===== src/rtl/clk_gate_mgr.sv =====
// ---------------------------------------------------------------------------
// clk_gate_mgr
//
// Purpose:
//     Per-channel clock gating manager. Each channel runs a small FSM
//     (OFF -> WAKE -> ON -> DRAIN) driven by request/busy levels. A channel
//     is woken by a request, reports wake completion with a one-cycle
//     acknowledge, and is automatically gated again after a programmable
//     number of idle cycles. The gate enable is latched on the falling edge
//     so the gated clocks only ever produce whole high phases.
//
// Parameters:
//     NUM_CH   - number of independently gated channels (1..16)
//     IDLE_W   - width of the idle counter and of i_idle_limit
//     WAKE_CYC - cycles spent in WAKE before acknowledge (1..15)
//
// Ports:
//     i_clk        - source clock, the only clock of the block
//     i_rst_n      - asynchronous active-low reset
//     i_force_on   - global bypass, opens every gate while high
//     i_idle_limit - idle cycles before auto-gating, 0 disables auto-gating
//     i_ch_req     - per-channel wake/activity request (level)
//     i_ch_busy    - per-channel busy indication (level), holds gate open
//     o_gclk       - per-channel gated clock
//     o_ch_on      - per-channel status, high in WAKE, ON and DRAIN
//     o_wake_ack   - per-channel one-cycle pulse on WAKE -> ON
//
// Optional feature (macro CLK_GATE_MGR_STATS_EN):
//     i_stats_clr  - synchronous clear of all gated-cycle counters
//     o_gated_cnt  - NUM_CH x 16-bit saturating counts of gated cycles
// ---------------------------------------------------------------------------
module clk_gate_mgr #(
    parameter int NUM_CH   = 4,
    parameter int IDLE_W   = 8,
    parameter int WAKE_CYC = 2
) (
    input  logic                 i_clk,
    input  logic                 i_rst_n,
    input  logic                 i_force_on,
    input  logic [IDLE_W-1:0]    i_idle_limit,
    input  logic [NUM_CH-1:0]    i_ch_req,
    input  logic [NUM_CH-1:0]    i_ch_busy,
`ifdef CLK_GATE_MGR_STATS_EN
    input  logic                 i_stats_clr,
    output logic [NUM_CH*16-1:0] o_gated_cnt,
`endif
    output logic [NUM_CH-1:0]    o_gclk,
    output logic [NUM_CH-1:0]    o_ch_on,
    output logic [NUM_CH-1:0]    o_wake_ack
);

    typedef enum logic [1:0] {
        ST_OFF,
        ST_WAKE,
        ST_ON,
        ST_DRAIN
    } state_t;

    localparam logic [3:0] WAKE_LAST = 4'(WAKE_CYC - 1);

    logic [NUM_CH-1:0] w_en_d;
    logic [NUM_CH-1:0] r_en_q;

    for (genvar g = 0; g < NUM_CH; g++) begin : g_ch
        state_t            r_state;
        state_t            w_state_nxt;
        logic [3:0]        r_wake_cnt;
        logic [3:0]        w_wake_cnt_nxt;
        logic [IDLE_W-1:0] r_idle_cnt;
        logic [IDLE_W-1:0] w_idle_cnt_nxt;
        logic              r_wake_ack;
        logic              w_wake_ack_nxt;
        logic              w_active;

        assign w_active = i_ch_req[g] | i_ch_busy[g];

        // Channel state, counters and the registered acknowledge pulse.
        always_ff @(posedge i_clk or negedge i_rst_n) begin
            if (!i_rst_n) begin
                r_state    <= ST_OFF;
                r_wake_cnt <= '0;
                r_idle_cnt <= '0;
                r_wake_ack <= 1'b0;
            end else begin
                r_state    <= w_state_nxt;
                r_wake_cnt <= w_wake_cnt_nxt;
                r_idle_cnt <= w_idle_cnt_nxt;
                r_wake_ack <= w_wake_ack_nxt;
            end
        end

        // Next-state logic. The acknowledge is computed here and registered
        // so it is high during the first cycle the channel spends in ON.
        // A request while waking does not restart the wake count, and the
        // limit test uses >= so lowering the limit mid-count still gates.
        always_comb begin
            w_state_nxt    = r_state;
            w_wake_cnt_nxt = r_wake_cnt;
            w_idle_cnt_nxt = r_idle_cnt;
            w_wake_ack_nxt = 1'b0;
            case (r_state)
                ST_OFF: begin
                    if (i_ch_req[g]) begin
                        w_state_nxt    = ST_WAKE;
                        w_wake_cnt_nxt = '0;
                    end
                end
                ST_WAKE: begin
                    if (r_wake_cnt == WAKE_LAST) begin
                        w_state_nxt    = ST_ON;
                        w_wake_ack_nxt = 1'b1;
                        w_idle_cnt_nxt = '0;
                    end else begin
                        w_wake_cnt_nxt = r_wake_cnt + 4'd1;
                    end
                end
                ST_ON: begin
                    if ((i_idle_limit != '0) && (r_idle_cnt >= i_idle_limit)) begin
                        w_state_nxt = ST_DRAIN;
                    end else if (w_active) begin
                        w_idle_cnt_nxt = '0;
                    end else if (r_idle_cnt != '1) begin
                        w_idle_cnt_nxt = r_idle_cnt + IDLE_W'(1);
                    end
                end
                ST_DRAIN: begin
                    if (w_active) begin
                        w_state_nxt    = ST_ON;
                        w_idle_cnt_nxt = '0;
                    end else begin
                        w_state_nxt = ST_OFF;
                    end
                end
                default: begin
                    w_state_nxt = ST_OFF;
                end
            endcase
        end

        assign o_ch_on[g]    = (r_state != ST_OFF);
        assign o_wake_ack[g] = r_wake_ack;
        assign w_en_d[g]     = (r_state != ST_OFF) | i_force_on;
        assign o_gclk[g]     = i_clk & r_en_q[g];

`ifdef CLK_GATE_MGR_STATS_EN
        logic [15:0] r_gated_cnt;

        // Counts rising edges seen while the gate is closed; clear has
        // priority over counting and the count sticks at all-ones.
        always_ff @(posedge i_clk or negedge i_rst_n) begin
            if (!i_rst_n) begin
                r_gated_cnt <= '0;
            end else if (i_stats_clr) begin
                r_gated_cnt <= '0;
            end else if (!r_en_q[g] && (r_gated_cnt != 16'hFFFF)) begin
                r_gated_cnt <= r_gated_cnt + 16'd1;
            end
        end

        assign o_gated_cnt[g*16 +: 16] = r_gated_cnt;
`endif
    end

    // Enables change only while the clock is low, so the AND gate can never
    // truncate or create a high phase. Reset clears them at once, which
    // deliberately cuts any high phase in progress.
    always_ff @(negedge i_clk or negedge i_rst_n) begin
        if (!i_rst_n) begin
            r_en_q <= '0;
        end else begin
            r_en_q <= w_en_d;
        end
    end

endmodule

===== config.mk =====
export PLATFORM = asap7
export DESIGN_NAME = clk_gate_mgr
export DESIGN_NICKNAME = d
export VERILOG_FILES = /design/src/rtl/clk_gate_mgr.sv
export SDC_FILE = /design/constraint.sdc
export NUM_CORES = 1
export LEC_CHECK = 0
export ABC_AREA = 1
export ABC_CLOCK_PERIOD_IN_PS = 320
export BUFFER_PORTS_ARGS = -buffer_cell BUFx2_ASAP7_75t_R
export CAP_MARGIN = 5
export CORE_UTILIZATION = 53
export CORNER = TC
export DETAILED_ROUTE_END_ITERATION = 10
export PLACE_DENSITY = 0.75
export RECOVER_POWER = 25
export SLEW_MARGIN = 20
export SYNTH_ARGS = -nofsm -noshare
export SYNTH_HDL_FRONTEND = slang
export SYNTH_SLANG_ARGS = --single-unit

===== constraint.sdc =====
# times in ps, capacitances in fF
create_clock -name i_clk -period 320 [get_ports i_clk]
set_input_delay 32 -clock i_clk [delete_from_list [all_inputs] [get_ports i_clk]]
set_output_delay 32 -clock i_clk [all_outputs]
set_load 0.5 [all_outputs]

==> flow_summary.json, run 1 <==
{
  "p_leak_nw": 64.9,
  "worst_pin_slew_ps": 105,
  "cts_tree": "built",
  "endpoint": "o_gclk[3]",
  "nets": 744,
  "avgSynthCellArea_um2": 0.126,
  "outcome": "finished, violations left",
  "rsz0062_at_grt": "true",
  "placed_area_um2": 84.3,
  "routed_wl_um": 1370,
  "crit_chain": "NOR2x1, BUFx3",
  "startpoint": "r_en_q[3]",
  "power.share.sequential_pct": 27.0,
  "drv_cap": 0,
  "grt_pass1_vias": 5126,
  "start_util_pct": 54.9,
  "reg2reg_depth": 10,
  "p_int_uw": 564,
  "worstPathArrival_ps": 331,
  "powerDensity_nw_per_um2": 12000,
  "final_core_util_pct": 63.2,
  "setup_tns_ps": -162,
  "drv_slew": 0,
  "switching_power_uw": 477,
  "r2r_start": "g_ch[1].r_state[1]",
  "cp_slowest_cell": "DFFASRHQNx1",
  "crit_family": "flip-flops",
  "final-hold-violation-count": 0,
  "antenna_left": 0,
  "final_area_um2": 87.1,
  "critPathBufInv": 1,
  "critPathRequiredTime_ps": 288,
  "coreArea_um2": 138,
  "grt_max_degree": 24,
  "clock-root-buffer": "BUFx4",
  "dr.first_iter.drc_count": 72,
  "startpoint_type": "flip-flop",
  "syn-instance-count": 600,
  "yosys-top-cells-count": "89 x INVx1, 85 x NAND2x1, 69 x NOR2x1",
  "place_inst": 790,
  "combPwrFrac_pct": 48.8,
  "reg2reg_slack_ps": 18,
  "track_usage_pct": 9.12,
  "end_kind": "output port",
  "io_pins": 31,
  "violations": "negative setup slack",
  "ys_top_cells_by_area": "DFFASRHQNx1 32%, NAND2x1 9.8%, NOR2x1 8.0%, OAI21x1 7.9%, NAND3x1 7.6%",
  "synth_top_area_share_pct": 32.0,
  "routedWlPerCell_um": 1.68,
  "dieArea_um2": 195,
  "dr.pass1.iters": 3,
  "cp_max_fo": 1,
  "yosys_warnings": 1,
  "whs_ps": 4.48,
  "dieHeight_um": 14.0,
  "vias": 5388,
  "die_w_um": 14.0,
  "finalSetupViolCount": 8,
  "regToRegEndpoint": "g_ch[1].r_idle_cnt[7]",
  "globalRouteOverflowTotal": 0,
  "ir_drop_v": 0.00441,
  "async_reset_ff_share_pct": 100,
  "row_count": 43,
  "post-route-drc-count": 0,
  "p_clk_share_pct": 24.2,
  "slew_headroom_pct": 67.2,
  "worst_slack_ps": -43.2,
  "numPortBuffers": 30,
  "cts_max_level": 3,
  "cts_buffers": 9,
  "synth.cell_area_um2": 75.8,
  "diodes": 0,
  "yosys.cell_count.top_type": "INVx1",
  "hp-class": "in2async",
  "cp.depth": 2,
  "power.switching_fraction_pct": 45.8,
  "clk_pin_slew_ps": 25,
  "final_cells": 816,
  "place.gp.congestion": 0.545,
  "grt_pass1_wl_um": 2310,
  "areaGrowthSynthToFinish_pct": 15.0,
  "ys.flop_type": "DFFASRHQNx1",
  "ys_seq_area_share_pct": 32.0,
  "clock_latency_ps": 74,
  "ys_ff_latch": 64,
  "drive_above_1_share_pct": 22.1,
  "dp_hpwl_um": 1080,
  "clockBufferDepth": 2,
  "ys_types": 38,
  "path_class": "reg2out",
  "finalClockSkew_ps": 13.6,
  "yosys.area.top_type": "DFFASRHQNx1",
  "slowest_delay_ps": 57,
  "vias_per_cell": 6.60
}
[area by class of cell]
class                   instances  area [um^2]
repair buffers                 69         5.70
flip-flops and latches         64         24.3
multi-input cells             412         44.7
well taps                      86         2.51
tie cells                      64         2.80
fillers                       734         50.8
inverters                      93         4.24
clock buffers                  15         1.88
clock inverters                13         1.02
[worst min-delay path, cell delays in order]
cell and delay [ps]:
BUFx2 13, BUFx2 27, BUFx2 27
[cells by family (layout without fill, tap and decap cells)]
group	count (synthesis)	in the layout	synth area share, %
fa+ha+maj	2	2	0.346
buf+inv	123	190	8.93
flops	64	64	32.0
compound gates	129	129	18.6
xor+xnor	26	26	5.50
simple gates	255	255	34.5
other cells	1	64	0.0577
[how the worst min path moves through the flow]
stage | to | cells past startpoint | from
finish | g_ch[0].r_wake_ack | 3 | i_rst_n
global route | g_ch[3].r_state[0] | 4 | i_ch_req[3]
CTS | g_ch[0].r_wake_ack | 3 | i_rst_n
detailed placement | g_ch[0].r_wake_ack | 1 | i_rst_n
global placement | g_ch[0].r_wake_ack | 1 | i_rst_n
floorplan | g_ch[0].r_idle_cnt[0] | 0 | i_rst_n
[power by group through the flow]
stage / logic [mW] / registers (mW) / clock network, mW
after floorplan: 0.425 / 0.284 / 0.0177
after global placement: 0.496 / 0.285 / 0.0338
after detailed placement: 0.505 / 0.287 / 0.0338
after CTS: 0.507 / 0.281 / 0.257
after global routing: 0.533 / 0.284 / 0.268
final: 0.508 / 0.281 / 0.252
[state kept, by name (all words and copies together) (netlist names)]
register / cells
r_en_q: 4
g_ch.r_wake_cnt: 16
g_ch.r_wake_ack: 4
g_ch.r_idle_cnt: 32
g_ch.r_state: 8
[placed cells by master, fill, tap and decap left out, types with 2 or more instances in the layout]
master       netlist  layout
AND2x2            11      11
AND3x1            16      16
AND5x1             4       4
AO21x1            31      31
AO32x1             5       5
AOI21x1           18      18
AOI22x1            3       3
BUFx2             18      31
BUFx3              7      40
BUFx4              0       9
BUFx6f             3       2
DFFASRHQNx1       64      64
INVx1             89      96
INVx3              1       3
INVx4              3       3
INVx5              0       2
MAJx2              2       2
NAND2x1           85      85
NAND2x2            3       3
NAND3x1           36      36
NOR2x1            69      69
NOR2x2             2       2
NOR3x1             6       6
OA21x2            18      18
OAI21x1           51      51
OR3x1             13      13
OR4x1              5       5
TIEHIx1            1      64
XNOR2x2           10      10
XOR2x2            16      16
[metrics by stage]
step / setup WS, ps / power [mW]
after global routing: -50.7 / 1.08
after global placement: 23.2 / 0.815
after CTS: -45.6 / 1.05
after floorplan: 7.79 / 0.727
after detailed placement: 19.9 / 0.825
final: -43.2 / 1.04
[timing repair]
| action | CTS | global route |
|---|---|---|
| resized for setup | 4 | 0 |
| hold buffers | 3 | 0 |
| hold endpoints to repair | 4 | 0 |
| setup buffers | 0 | 0 |
| pin swaps | 4 | 2 |
| setup endpoints to repair | 8 | 8 |
[per-layer routing]
layer | vias up | wire length (um) | track usage (%) | share of wire, %
M1 | 2109 | - | - | -
M2 | 2984 | 500 | 20.2 | 36
M3 | 265 | 721 | 19.2 | 53
M4 | 30 | 118 | 2.19 | 8.6
M5 | 0 | 29 | 2.68 | 2.1
M6 | 0 | 0 | 0 | 0
M7 | - | 0 | 0 | 0
No activity file was read; power rests on OpenSTA's default activity.
==> run 2, diff against run 1 <==
ABC_CLOCK_PERIOD_IN_PS = 375   (was 320)
PLACE_DENSITY = 0.73   (was 0.75)
clock period = 375 ps   (was 320 ps; I/O delays follow)
==> run 2 against run 1 <==
Worst setup slack improved by 26 ps. Via count decreased by 5.5%. Non-clock buffer count down 28. Register-to-register slack better by 21 ps. First-iteration DRC count is 76% higher. Critical path type unchanged. Critical path depth unchanged. Clock-buffer cell count is 2 higher. Hold slack got worse by 0.70 ps. Global-route usage fell by 0.40 points. Wire length down 4.5%. Sequential power decreased by 14%. The flow still finishes with violations (negative setup slack).
==> flow_summary.json, run 2 (synthesized netlist as in run 1, its figures left out) <==
{
  "endpoint": "o_gclk[3]",
  "clk_pin_slew_ps": 23,
  "grt_max_degree": 27,
  "slew_headroom_pct": 48.5,
  "final_cells": 788,
  "violations": "negative setup slack",
  "fill_cells": 738,
  "vias_per_cell": 6.46,
  "fin_total_pwr_uw": 873,
  "placed_area_um2": 81.9,
  "die_w_um": 14.0,
  "vias": 5091,
  "wl_m2_um": 492,
  "slowest_delay_ps": 57,
  "globalRouteOverflowTotal": 0,
  "dieArea_um2": 195,
  "layout_commonest_cell": "INVx1",
  "top_register": "g_ch.r_idle_cnt",
  "cts_tree": "built",
  "wl_m4_um": 94,
  "cts_buffers": 9,
  "finalSetupViolCount": 8,
  "clock_latency_ps": 73,
  "crit_family": "flip-flops",
  "clock-root-buffer": "BUFx4",
  "drv_slew": 0,
  "end_kind": "output port",
  "crit_chain": "NOR2x1, BUFx3",
  "track_usage_pct": 8.71,
  "p_leak_nw": 60.0,
  "top_regs": "g_ch.r_idle_cnt: 32 flops, g_ch.r_wake_cnt: 16 flops, g_ch.r_state: 8 flops",
  "wl_m3_um": 688,
  "cts_max_level": 3,
  "reg2reg_depth": 8,
  "antenna_left": 0,
  "drv_cap": 0,
  "io_pins": 31,
  "worst_slack_ps": -17.3,
  "row_count": 43,
  "coreArea_um2": 138,
  "diodes": 0,
  "worst_pin_slew_ps": 165,
  "place_ws_ps": 41.2,
  "reg2reg_slack_ps": 39,
  "start_util_pct": 54.9,
  "dr.first_iter.drc_count": 127,
  "startpoint": "r_en_q[3]",
  "routed_wl_um": 1310,
  "mostFrequentLayoutCells": "96 x INVx1, 85 x NAND2x1, 69 x NOR2x1",
  "final_area_um2": 84.5,
  "final-hold-violation-count": 0,
  "dp_hpwl_um": 1030,
  "place.gp.congestion": 0.542,
  "critPathBufInv": 1,
  "path_class": "reg2out",
  "critPathRequiredTime_ps": 338,
  "startpoint_type": "flip-flop",
  "clockBufferDepth": 2,
  "regToRegEndpoint": "g_ch[2].r_idle_cnt[6]",
  "finalClockSkew_ps": 13.0,
  "post-route-drc-count": 0,
  "cp_max_fo": 1,
  "powerDensity_nw_per_um2": 10300,
  "areaGrowthSynthToFinish_pct": 11.5,
  "nets": 716,
  "cp_slowest_cell": "DFFASRHQNx1",
  "worstPathArrival_ps": 355,
  "dieHeight_um": 14.0,
  "place_inst": 763,
  "min_from": "i_ch_req[2]",
  "dr.pass1.iters": 4,
  "r2r_start": "g_ch[2].r_idle_cnt[2]",
  "outcome": "finished, violations left",
  "numPortBuffers": 30,
  "grt_pass1_wl_um": 2240,
  "grt_pass1_vias": 4955,
  "largest_reg_flops": 32,
  "ir_drop_v": 0.00406,
  "setup_tns_ps": -62.4,
  "rsz0062_at_grt": "true",
  "hp-class": "in2reg",
  "drive_above_1_share_pct": 18.9,
  "cp.depth": 2,
  "routedWlPerCell_um": 1.66
}
-- run 2: cell types whose count changed in the layout (fill, tap and decap cells not counted), sizes merged --
cell / delta
INV: -1
BUF: -26
CKINVDC: -1
-- run 2: where the power goes --
group / switching [mW] / leakage (nW) / internal, mW / total, mW
sequential: 0.0372 / 9.82 / 0.206 / 0.243
combinational: 0.257 / 46.5 / 0.148 / 0.405
clock: 0.101 / 3.66 / 0.124 / 0.225
-- run 2: per-stage QoR --
step / hold WS, ps / utilization [%]
finish: 3.78 / 61.3
global route: 1.06 / 61.3
CTS: 1.42 / 61.3
detailed placement: 46.5 / 59.4
global placement: 46.0 / 59.4
floorplan: 16.3 / -
-- run 2: worst min-delay path by stage --
stage | end | slack, ps | cells after the start
detailed placement | g_ch[0].r_wake_cnt[1] | 46 | 1
global placement | g_ch[0].r_wake_cnt[1] | 46 | 1
global route | g_ch[2].r_state[0] | 1 | 3
floorplan | g_ch[0].r_idle_cnt[0] | 16 | 0
finish | g_ch[2].r_state[0] | 4 | 3
CTS | g_ch[2].r_state[0] | 1 | 3
-- run 2: layout make-up --
cell class / instances / area, um^2 / share of cell area (%)
sequential: 64 / 24.3 / 28.7
clock inverter: 11 / 0.612 / 0.725
multi-input combinational: 412 / 44.7 / 52.9
tie: 64 / 2.80 / 3.31
inverter: 93 / 4.24 / 5.02
clock buffer: 17 / 2.23 / 2.64
timing repair buffer: 41 / 3.15 / 3.73
tap: 86 / 2.51 / 2.97
-- run 2: what timing repair did --
item	CTS	global route
hold endpoints to repair	8	0
pin swaps	4	2
setup buffers	0	0
endpoints found under the setup margin	8	8
hold buffers	2	0
resized for setup	4	0
-- run 2: worst min-delay path, delay by kind of cell --
family,cells,cell delay [ps]
AO/OA/AOI/OAI,1,19
buffers and inverters,2,27
-- run 2: per-layer routing --
metal / GRT usage, % / vias to the layer above / part of all wire, %
M1: - / 2053 / -
M2: 19.1 / 2806 / 38
M3: 18.5 / 203 / 53
M4: 1.92 / 29 / 7.2
M5: 2.92 / 0 / 2.5
M6: 0 / 0 / 0
M7: 0 / - / 0
